--- config.mk ---
export PLATFORM = asap7
export DESIGN_NAME = serial_tx_piso
export DESIGN_NICKNAME = d
export VERILOG_FILES = /design/src/rtl/serial_tx_piso.sv
export SDC_FILE = /design/constraint.sdc
export NUM_CORES = 1
export LEC_CHECK = 0
export ABC_AREA = 1
export BUFFER_PORTS_ARGS = -buffer_cell BUFx2_ASAP7_75t_R
export CAP_MARGIN = 30
export CELL_PAD_IN_SITES_DETAIL_PLACEMENT = 2
export CELL_PAD_IN_SITES_GLOBAL_PLACEMENT = 2
export CORE_MARGIN = 1
export CORE_UTILIZATION = 38
export CORNER = BC
export CTS_CLUSTER_DIAMETER = 10
export DETAILED_ROUTE_END_ITERATION = 10
export PLACE_DENSITY = 0.84
export SYNTH_ARGS = -nofsm -noshare
export SYNTH_HDL_FRONTEND = slang
export SYNTH_SLANG_ARGS = --single-unit
export TNS_END_PERCENT = 20
--- constraint.sdc ---
# times in ps, capacitances in fF
create_clock -name clk -period 303 [get_ports clk]
set_input_delay 45.45 -clock clk [delete_from_list [all_inputs] [get_ports clk]]
set_output_delay 45.45 -clock clk [all_outputs]
set_load 5 [all_outputs]
--- src/rtl/serial_tx_piso.sv ---
// serial_tx_piso: frame transmitter sending a start bit, WIDTH data bits LSB-first, then stop bit(s).
// Define SERIAL_TX_PARITY_EN to insert an even-parity bit between the data and stop bits.
module serial_tx_piso #(
    parameter int WIDTH     = 4,
    parameter int STOP_BITS = 1
) (
    input  logic             clk,
    input  logic             rst,
    input  logic             load,
    input  logic [WIDTH-1:0] I,
    output logic             sout,
    output logic             busy,
    output logic             done
);
    localparam int CW = $clog2(WIDTH);
    localparam logic [2:0] IDLE  = 3'd0;
    localparam logic [2:0] START = 3'd1;
    localparam logic [2:0] DATA  = 3'd2;
    localparam logic [2:0] STOP  = 3'd3;
`ifdef SERIAL_TX_PARITY_EN
    localparam logic [2:0] PARITY = 3'd4;
    logic par;
`endif
    logic [2:0]       state;
    logic [WIDTH-1:0] sr;
    logic [CW-1:0]    cnt;
    // sout is registered, so each edge loads the value for the cycle that follows it
    always_ff @(posedge clk) begin
        if (!rst) begin
            state <= IDLE;
            sr    <= '0;
            cnt   <= '0;
            sout  <= 1'b1;
            busy  <= 1'b0;
            done  <= 1'b0;
`ifdef SERIAL_TX_PARITY_EN
            par   <= 1'b0;
`endif
        end else begin
            done <= 1'b0;
            case (state)
                IDLE: if (load) begin
                    state <= START;
                    sr    <= I;
                    sout  <= 1'b0;
                    busy  <= 1'b1;
`ifdef SERIAL_TX_PARITY_EN
                    par   <= ^I;
`endif
                end
                START: begin
                    state <= DATA;
                    cnt   <= '0;
                    sout  <= sr[0];
                    sr    <= sr >> 1;
                end
                DATA: if (cnt == CW'(WIDTH - 1)) begin
                    cnt   <= '0;
`ifdef SERIAL_TX_PARITY_EN
                    state <= PARITY;
                    sout  <= par;
`else
                    state <= STOP;
                    sout  <= 1'b1;
`endif
                end else begin
                    cnt  <= cnt + 1'b1;
                    sout <= sr[0];
                    sr   <= sr >> 1;
                end
`ifdef SERIAL_TX_PARITY_EN
                PARITY: begin
                    state <= STOP;
                    sout  <= 1'b1;
                end
`endif
                STOP: if (cnt == CW'(STOP_BITS - 1)) begin
                    state <= IDLE;
                    cnt   <= '0;
                    busy  <= 1'b0;
                    done  <= 1'b1;
                end else begin
                    cnt <= cnt + 1'b1;
                end
                default: begin
                    state <= IDLE;
                    sout  <= 1'b1;
                    busy  <= 1'b0;
                end
            endcase
        end
    end
endmodule

* Word level (Yosys, flattened, before mapping)
Cells that the tools add are included.
W data, S select, Z words.
** Cells by class
- Add/sub/neg operators :: 1
- Equal/unequal tests :: 8
- Multiplexer cells :: 17
- Bitwise gates (word level) :: 2
- Reductions and logical operators :: 10
** Operator list (number)
- $pmux W3 S4 :: 1
- $pmux W4 S3 :: 1
- $mux W3 :: 3
- $reduce_and A3 Y1 :: 3
- $mux W4 :: 2
- $ne A2 B2 Y1 const B :: 4
- $eq A3 B2 Y1 const B :: 2
- $pmux W2 S3 :: 1
- $reduce_bool A3 Y1 :: 2
- $mux W1 :: 5
- $mux W2 :: 2
- $pmux W1 S4 :: 1
- $reduce_and A2 Y1 :: 2
- $eq A3 B1 Y1 const B :: 1
- $logic_not A3 Y1 :: 1
- $pmux W1 S3 :: 1
- $add A2 B1 Y2 const B :: 1
- $eq A2 B2 Y1 const B :: 1
- $logic_not A2 Y1 :: 1
- $not A1 Y1 :: 2
- $reduce_or A2 Y1 :: 1
** Storage, ports and cells
- Bits in registers :: 12
- Input port bits :: 7
- Output and inout bits :: 3
- Logic and storage cells :: 44

* Logic depth before layout (Yosys ltp)
Gate-level depths: netlist of the first run.
- Depth in word-level cells :: 4
- Mapped depth :: 6
- Mapped depth without buffers :: 5

* Worst setup path after synthesis of the first run
OpenSTA, ideal clock, no wires.
- Kind :: register -> register
- Start :: register state[1]
- End :: register sr[3]
- Library setup time :: 11.2 ps
- Arrival time :: 126.8 ps
- Data required time :: 291.8 ps
- Path slack :: 165.0 ps
- Cell stages (with the launch flop) :: 6
- Buffers on the path :: 1
- Period minus slack after synthesis :: 138.0 ps
- Path through :: DFFHQNx1 -> BUFx4f -> NAND3x1 -> OAI21x1 -> NAND2x1 -> AOI21x1
** Between the ends
- Cells in the longest elaborated chain, start to end :: 3
- Elaborated cells on any way between the ends :: 8
- Those cells by class :: eq/ne: 4; mux: 1; reduce/logical: 3
** Ends and longest elaborated chain
- from (decl) :: RTL line 24 : logic [2:0] state;
- from (signal assigned) :: RTL line 30 : state <= IDLE;
- from (signal assigned) :: RTL line 43 : state <= START;
- from (signal assigned) :: RTL line 52 : state <= DATA;
- $eq A3 B2 Y1 (tied with other cells) :: RTL line 41 : case (state)
- $ne A2 B2 Y1 (no source line) or $reduce_bool A3 Y1 (tied branches)
- $reduce_and A3 Y1 (no source line)
- to (signal assigned) :: RTL line 55 : sr <= sr >> 1;
- to (signal assigned) :: RTL line 69 : sr <= sr >> 1;
- to (decl) :: RTL line 25 : logic [WIDTH-1:0] sr;
Several ways; a longest one is shown, not always the timed one.
A chain may end at the register's enable or synchronous reset.

* Worst setup path after layout of the first run
- Start :: register state[1]
- End :: register sr[1]
Same word-level chain as after synthesis.

==> results of run 1 <==
## routing by layer
layer | up-vias | GRT usage [%] | share of wire [%]
M1 | 271 | - | -
M2 | 350 | 10.5 | 39
M3 | 24 | 9.76 | 49
M4 | 8 | 2.42 | 7.3
M5 | 0 | 3.16 | 3.9
M6 | 0 | 0 | 0
M7 | - | 0 | 0
## logic make-up after synthesis
group / Yosys count / share of synthesized area (%)
buf+inv: 20 / 11.6
simple gates: 33 / 34.0
flops: 11 / 33.1
xor+xnor: 2 / 3.46
compound gates: 16 / 17.9
## layout make-up
type / count / area share, %
sequential: 11 / 28.5
timing repair buffer: 9 / 5.82
clock buffer: 4 / 2.59
inverter: 16 / 6.21
tap: 36 / 9.31
multi-input combinational: 51 / 47.6
## cell usage in the layout, fill, tap and decap left out
master	instances
AND4x1	3
AOI21x1	4
NOR2x1	10
DFFHQNx1	11
XNOR2x1	1
NOR3x1	1
OA211x2	2
NAND2x1	13
OA21x2	1
NAND3x1	4
AO21x1	4
AND3x1	1
INVx1	16
XOR2x2	1
AND2x2	1
BUFx2	13
OAI21x1	5
## through the flow
stage	utilization (%)	cells
finish	46.2	127
CTS	46.2	127
global route	46.2	127
global placement	45.0	123
detailed placement	45.0	123
floorplan	-	82
## flip-flops by register name, indices dropped and copies added (netlist names)
| register | count |
|---|---|
| busy | 1 |
| sr | 4 |
| cnt | 2 |
| state | 2 |
| done | 1 |
| sout | 1 |
## power by group through the flow
stage	registers [W]	clock network (W)	logic (W)
after floorplan	0.0000658	0	0.0000406
after global placement	0.0000695	0	0.0000409
after detailed placement	0.0000696	0	0.0000416
after CTS	0.0000677	0.0000374	0.0000418
after global routing	0.0000681	0.0000402	0.0000438
final	0.0000676	0.0000369	0.0000414
## how the worst max path moves through the flow
stage	to	start	cells after the start	slack, ps
3_5_place_dp	sr[1]	state[1]	4	120
6_report	sr[1]	state[1]	5	124
2_1_floorplan	sr[3]	state[1]	5	165
4_1_cts	sr[0]	state[1]	5	123
3_3_place_gp	sr[1]	state[1]	5	123
5_1_grt	sr[0]	state[1]	5	114
==> impl_metrics.toml, run 1 <==
[cells_and_area]
nets = 99
multiInputGateArea_um2 = 5.37
nFillCells = 186
seq_area_um2 = 3.21
area_growth_syn_to_layout_pct = 16.2
drive_gt1_share_pct = 19.8
fin_area_um2 = 11.3
insertedDiodeCount = 0

[pwr]
power_switching_w = 0.0000504
clkPwrFrac_pct = 25.3
p_sw_share_pct = 34.5
comb_power_share_pct = 28.4
seqPwrFrac_pct = 46.3
p_leak_nw = 6.08
total_power_w = 0.000146
power.internal_w = 0.0000955
power.density_mw_per_mm2 = 12900
worst_ir_drop_vdd_mv = 3.35

[setup_path]
max_stage_delay_ps = 75
rr_worst_depth = 5
timing.rr.start = "state[1]"
worst-endpoint-required_ps = 326
crit_path_end_kind = "flip-flop"
critPathLaunchType = "flip-flop"
cp_max_fo = 12
path_cells = "XNOR2x1 -> NAND2x1 -> NAND2x1 -> NOR2x1 -> NOR2x1"
crit_buf_inv = 0
crit_arrival_ps = 202
worstSetupPathType = "flip-flop to flip-flop"
slowest_stage = "DFFHQNx1"
rr_endpoint = "sr[1]"
crit_family = "flip-flops"
reg2reg_slack_ps = 124

[yosys]
synth_top_area_share_pct = 33.1
ys_seq_area_share_pct = 33.1
synth_warnings = 1
synthCells = 82
post-synth-top-count-cell = "INVx1"
synth_flop_cell = "DFFHQNx1"
syn_area_um2 = 9.70
yosysTopAreaCell = "DFFHQNx1"
async_reset_ff_share_pct = 0
ys_types = 20
synth_nets = 89
syn_area_per_cell_um2 = 0.118
synthTopCellsByArea = "DFFHQNx1, NAND2x1, NOR2x1"
ys_ff_latch = 11
synthTopCellsByCount = "INVx1, NAND2x1, DFFHQNx1"

[timing]
slew_viol_final = 0
slew-limit-headroom_pct = 72.1
setup_viol = 0
tightest_slew_ps = 89.4
rsz0062_at_grt = "false"
period_share_pct = 59.2
fmax_mhz = 5580
setup_ws_ps = 124
min_period_ps = 179
finalHoldViolCount = 0
finalSetupTns_ps = 0
finalClockSkew_ps = 1.52
whs_ps = 32.4

[place]
gp_congestion = 0.479
dp_slack_ps = 120
dp_hpwl_um = 139
dpl_cell_area_um2 = 11.0
port_buffers = 9

[run_status]
outcome = "finished, final reports clean"

[hold_path]
min_to = "sout"
worstHoldStart = "rst"
hp-class = "input pin to flip-flop"
hold-path-cell-count = 2

[clock_tree]
clkLatencyLatePin_ps = 30
cts_tree = "built"
clk_path_buf_depth = 2
cts_setup_buffers = 0
root_buffer = "BUFx2"
clk_pin_slew_worst_paths_ps = 16
postCtsHoldBufs = 0
cts-buffers-inserted = 3
cts_htree_levels = 1
cts.repair.resized = 0
clock_sinks = 11

[routing]
drt-total-wl_um = 179
drt-initial-drc-count = 10
m3_wirelength_um = 87
drc = 0
drtAntennaViolNets = 0
vias = 653
routedWlPerCell_um = 1.41
wl_m4_um = 13
via_per_inst = 5.14
detail_route.first_pass.iterations = 2
drt-m2-wl_um = 70

[die]
num_rows = 18
coreArea_um2 = 24.4
initial_core_util_pct = 39.7
die_w_um = 7.05
fp.dieH_um = 7.05
ios = 10
die_area_um2 = 49.7

[grt]
grt_pass1_vias = 692
grt_max_degree = 13
grt_first_pass_wirelength_um = 312
grt_overflow_total = 0
grtUsageTotal_pct = 5.23

[job]
max-cap-violations = 0
Note: power is estimated with default switching activity, not from simulation.
==> run 2, diff against run 1 <==
--- a/config.mk
+++ b/config.mk
@@ -11,11 +11,11 @@
 export CELL_PAD_IN_SITES_DETAIL_PLACEMENT = 2
 export CELL_PAD_IN_SITES_GLOBAL_PLACEMENT = 2
 export CORE_MARGIN = 1
-export CORE_UTILIZATION = 38
+export CORE_UTILIZATION = 35
 export CORNER = BC
 export CTS_CLUSTER_DIAMETER = 10
 export DETAILED_ROUTE_END_ITERATION = 10
-export PLACE_DENSITY = 0.84
+export PLACE_DENSITY = 0.79
 export SYNTH_ARGS = -nofsm -noshare
 export SYNTH_HDL_FRONTEND = slang
 export SYNTH_SLANG_ARGS = --single-unit
==> constraint.sdc (replaced) <==
# times in ps, capacitances in fF
create_clock -name clk -period 175 [get_ports clk]
set_input_delay 26.25 -clock clk [delete_from_list [all_inputs] [get_ports clk]]
set_output_delay 26.25 -clock clk [all_outputs]
set_load 5 [all_outputs]
==> run 2 against run 1 <==
Maximum frequency is 19% higher. First-iteration DRC count is 80% higher. Hold slack worse by 19 ps. Clock skew is 0.18 ps lower. Flip-flop and latch count stayed put. Clock-buffer cell count stayed put. Core utilization is 2.6 points lower. Non-clock buffer count is 3 higher. Die area is 6.1% higher. Global-route usage is 0.75 points lower.
==> impl_metrics.toml, run 2 (synthesized netlist as in run 1, its figures left out) <==
[run_status]
outcome = "finished, final reports clean"

[routing]
drtAntennaViolNets = 0
detail_route.first_pass.iterations = 2
routedWlPerCell_um = 1.27
drt-initial-drc-count = 18
wl_m4_um = 9
drt-total-wl_um = 167
m3_wirelength_um = 76
via_per_inst = 4.82
drt-m2-wl_um = 73
vias = 636
drc = 0

[timing]
setup_viol = 0
fmax_mhz = 6660
rsz0062_at_grt = "false"
slew_viol_final = 0
min_period_ps = 150
period_share_pct = 85.8
slew-limit-headroom_pct = 80.5
finalSetupTns_ps = 0
tightest_slew_ps = 62.2
setup_ws_ps = 24.9
finalClockSkew_ps = 1.34
finalHoldViolCount = 0

[cells_and_area]
multiInputGateArea_um2 = 5.37
final_core_util_pct = 43.6
drive_gt1_share_pct = 22.3
reg.largest.list = "sr x4, cnt x2, state x2"
final_cell_mix = "INVx1, NAND2x1, BUFx2, DFFHQNx1, NOR2x1"
area_growth_syn_to_layout_pct = 19.5
regMostFlops = "sr"
seq_area_um2 = 3.21
insertedDiodeCount = 0
layout.cells.most_common = "INVx1"
nFillCells = 190
nets = 102
fin_area_um2 = 11.6
largest_reg_flops = 4

[setup_path]
endpoint = "sr[1]"
crit_arrival_ps = 172
rr_endpoint = "sr[1]"
crit_start = "state[0]"
max_stage_delay_ps = 60
slowest_stage = "DFFHQNx1"
crit_path_end_kind = "flip-flop"
timing.rr.start = "state[0]"
path_cells = "XNOR2x1 -> NAND2x1 -> NAND2x1 -> NOR2x1 -> NOR2x1"
reg2reg_slack_ps = 25
critPathLaunchType = "flip-flop"
rr_worst_depth = 5
cp_max_fo = 8
worstSetupPathType = "flip-flop to flip-flop"
worst-endpoint-required_ps = 197

[clock_tree]
clock_sinks = 11
root_buffer = "BUFx2"
clkLatencyLatePin_ps = 29
cts.repair.resized = 0
cts_tree = "built"
clk_path_buf_depth = 2
postCtsHoldBufs = 0
clk_pin_slew_worst_paths_ps = 16
cts_setup_buffers = 0
cts-buffers-inserted = 3
cts_htree_levels = 1

[place]
dp_slack_ps = 21.2
port_buffers = 9
dp_hpwl_um = 137
dpl_cell_area_um2 = 11.3
gp_congestion = 0.465

[grt]
grt_pass1_vias = 673
m4_usage_pct = 1.62
gr-usage-m3_pct = 8.45
grt.m2_usage_pct = 9.59
grt_busiest_layer = "M2"
grt_max_degree = 10
grt_first_pass_wirelength_um = 288
grtUsageTotal_pct = 4.48
grt_overflow_total = 0

[die]
die_w_um = 7.26
coreArea_um2 = 26.6
die_area_um2 = 52.8
ios = 10
initial_core_util_pct = 36.5
fp.dieH_um = 7.26
num_rows = 19

[pwr]
power_switching_w = 0.0000863
clkPwrFrac_pct = 24.8
power.density_mw_per_mm2 = 21900
power.internal_w = 0.000168
worst_ir_drop_vdd_mv = 8.15
p_leak_nw = 6.46
seqPwrFrac_pct = 44.7
comb_power_share_pct = 30.5
p_sw_share_pct = 34.0

[hold_path]
hp-class = "input pin to flip-flop"
worstHoldStart = "rst"

[job]
max-cap-violations = 0
[run 2: layout make-up]
type                    count  area share, %
clock buffers               4           2.52
flip-flops and latches     11           27.7
well taps                  38           9.56
repair buffers             12           7.92
inverters                  16           6.04
multi-input cells          51           46.3
[run 2: through the flow]
step / power (W) / hold WS, ps / instances
after global routing: 0.000263 / 13.6 / 132
final: 0.000254 / 13.9 / 132
after floorplan: 0.000184 / 39.1 / 82
after global placement: 0.000194 / 44.0 / 128
after detailed placement: 0.000195 / 45.2 / 128
after CTS: 0.000256 / 13.4 / 132
[run 2: power by group through the flow]
stage | combinational (W) | clock [W] | sequential [W]
final | 0.0000773 | 0.0000630 | 0.000113
after detailed placement | 0.0000779 | 0 | 0.000117
after floorplan | 0.0000704 | 0 | 0.000114
after global routing | 0.0000811 | 0.0000677 | 0.000114
after global placement | 0.0000775 | 0 | 0.000117
after CTS | 0.0000782 | 0.0000647 | 0.000114
[run 2: worst min-delay path by stage]
stage / end / cells past startpoint
global placement: busy / 3
detailed placement: busy / 3
global route: sout / 2
CTS: sout / 2
floorplan: sr[3] / 3
finish: sout / 2
[run 2: per-layer routing]
| metal | up-vias | share of wire [%] |
|---|---|---|
| M6 | 0 | 0 |
| M3 | 12 | 46 |
| M4 | 6 | 5.4 |
| M7 | - | 0 |
| M1 | 278 | - |
| M2 | 340 | 44 |
| M5 | 0 | 4.2 |
[run 2: critical path, delay by kind of cell (launching register included)]
kind	cells	cell delay (ps)
DFF	1	60
xor gates and xnor gates	1	39
and+or+nand+nor	4	42
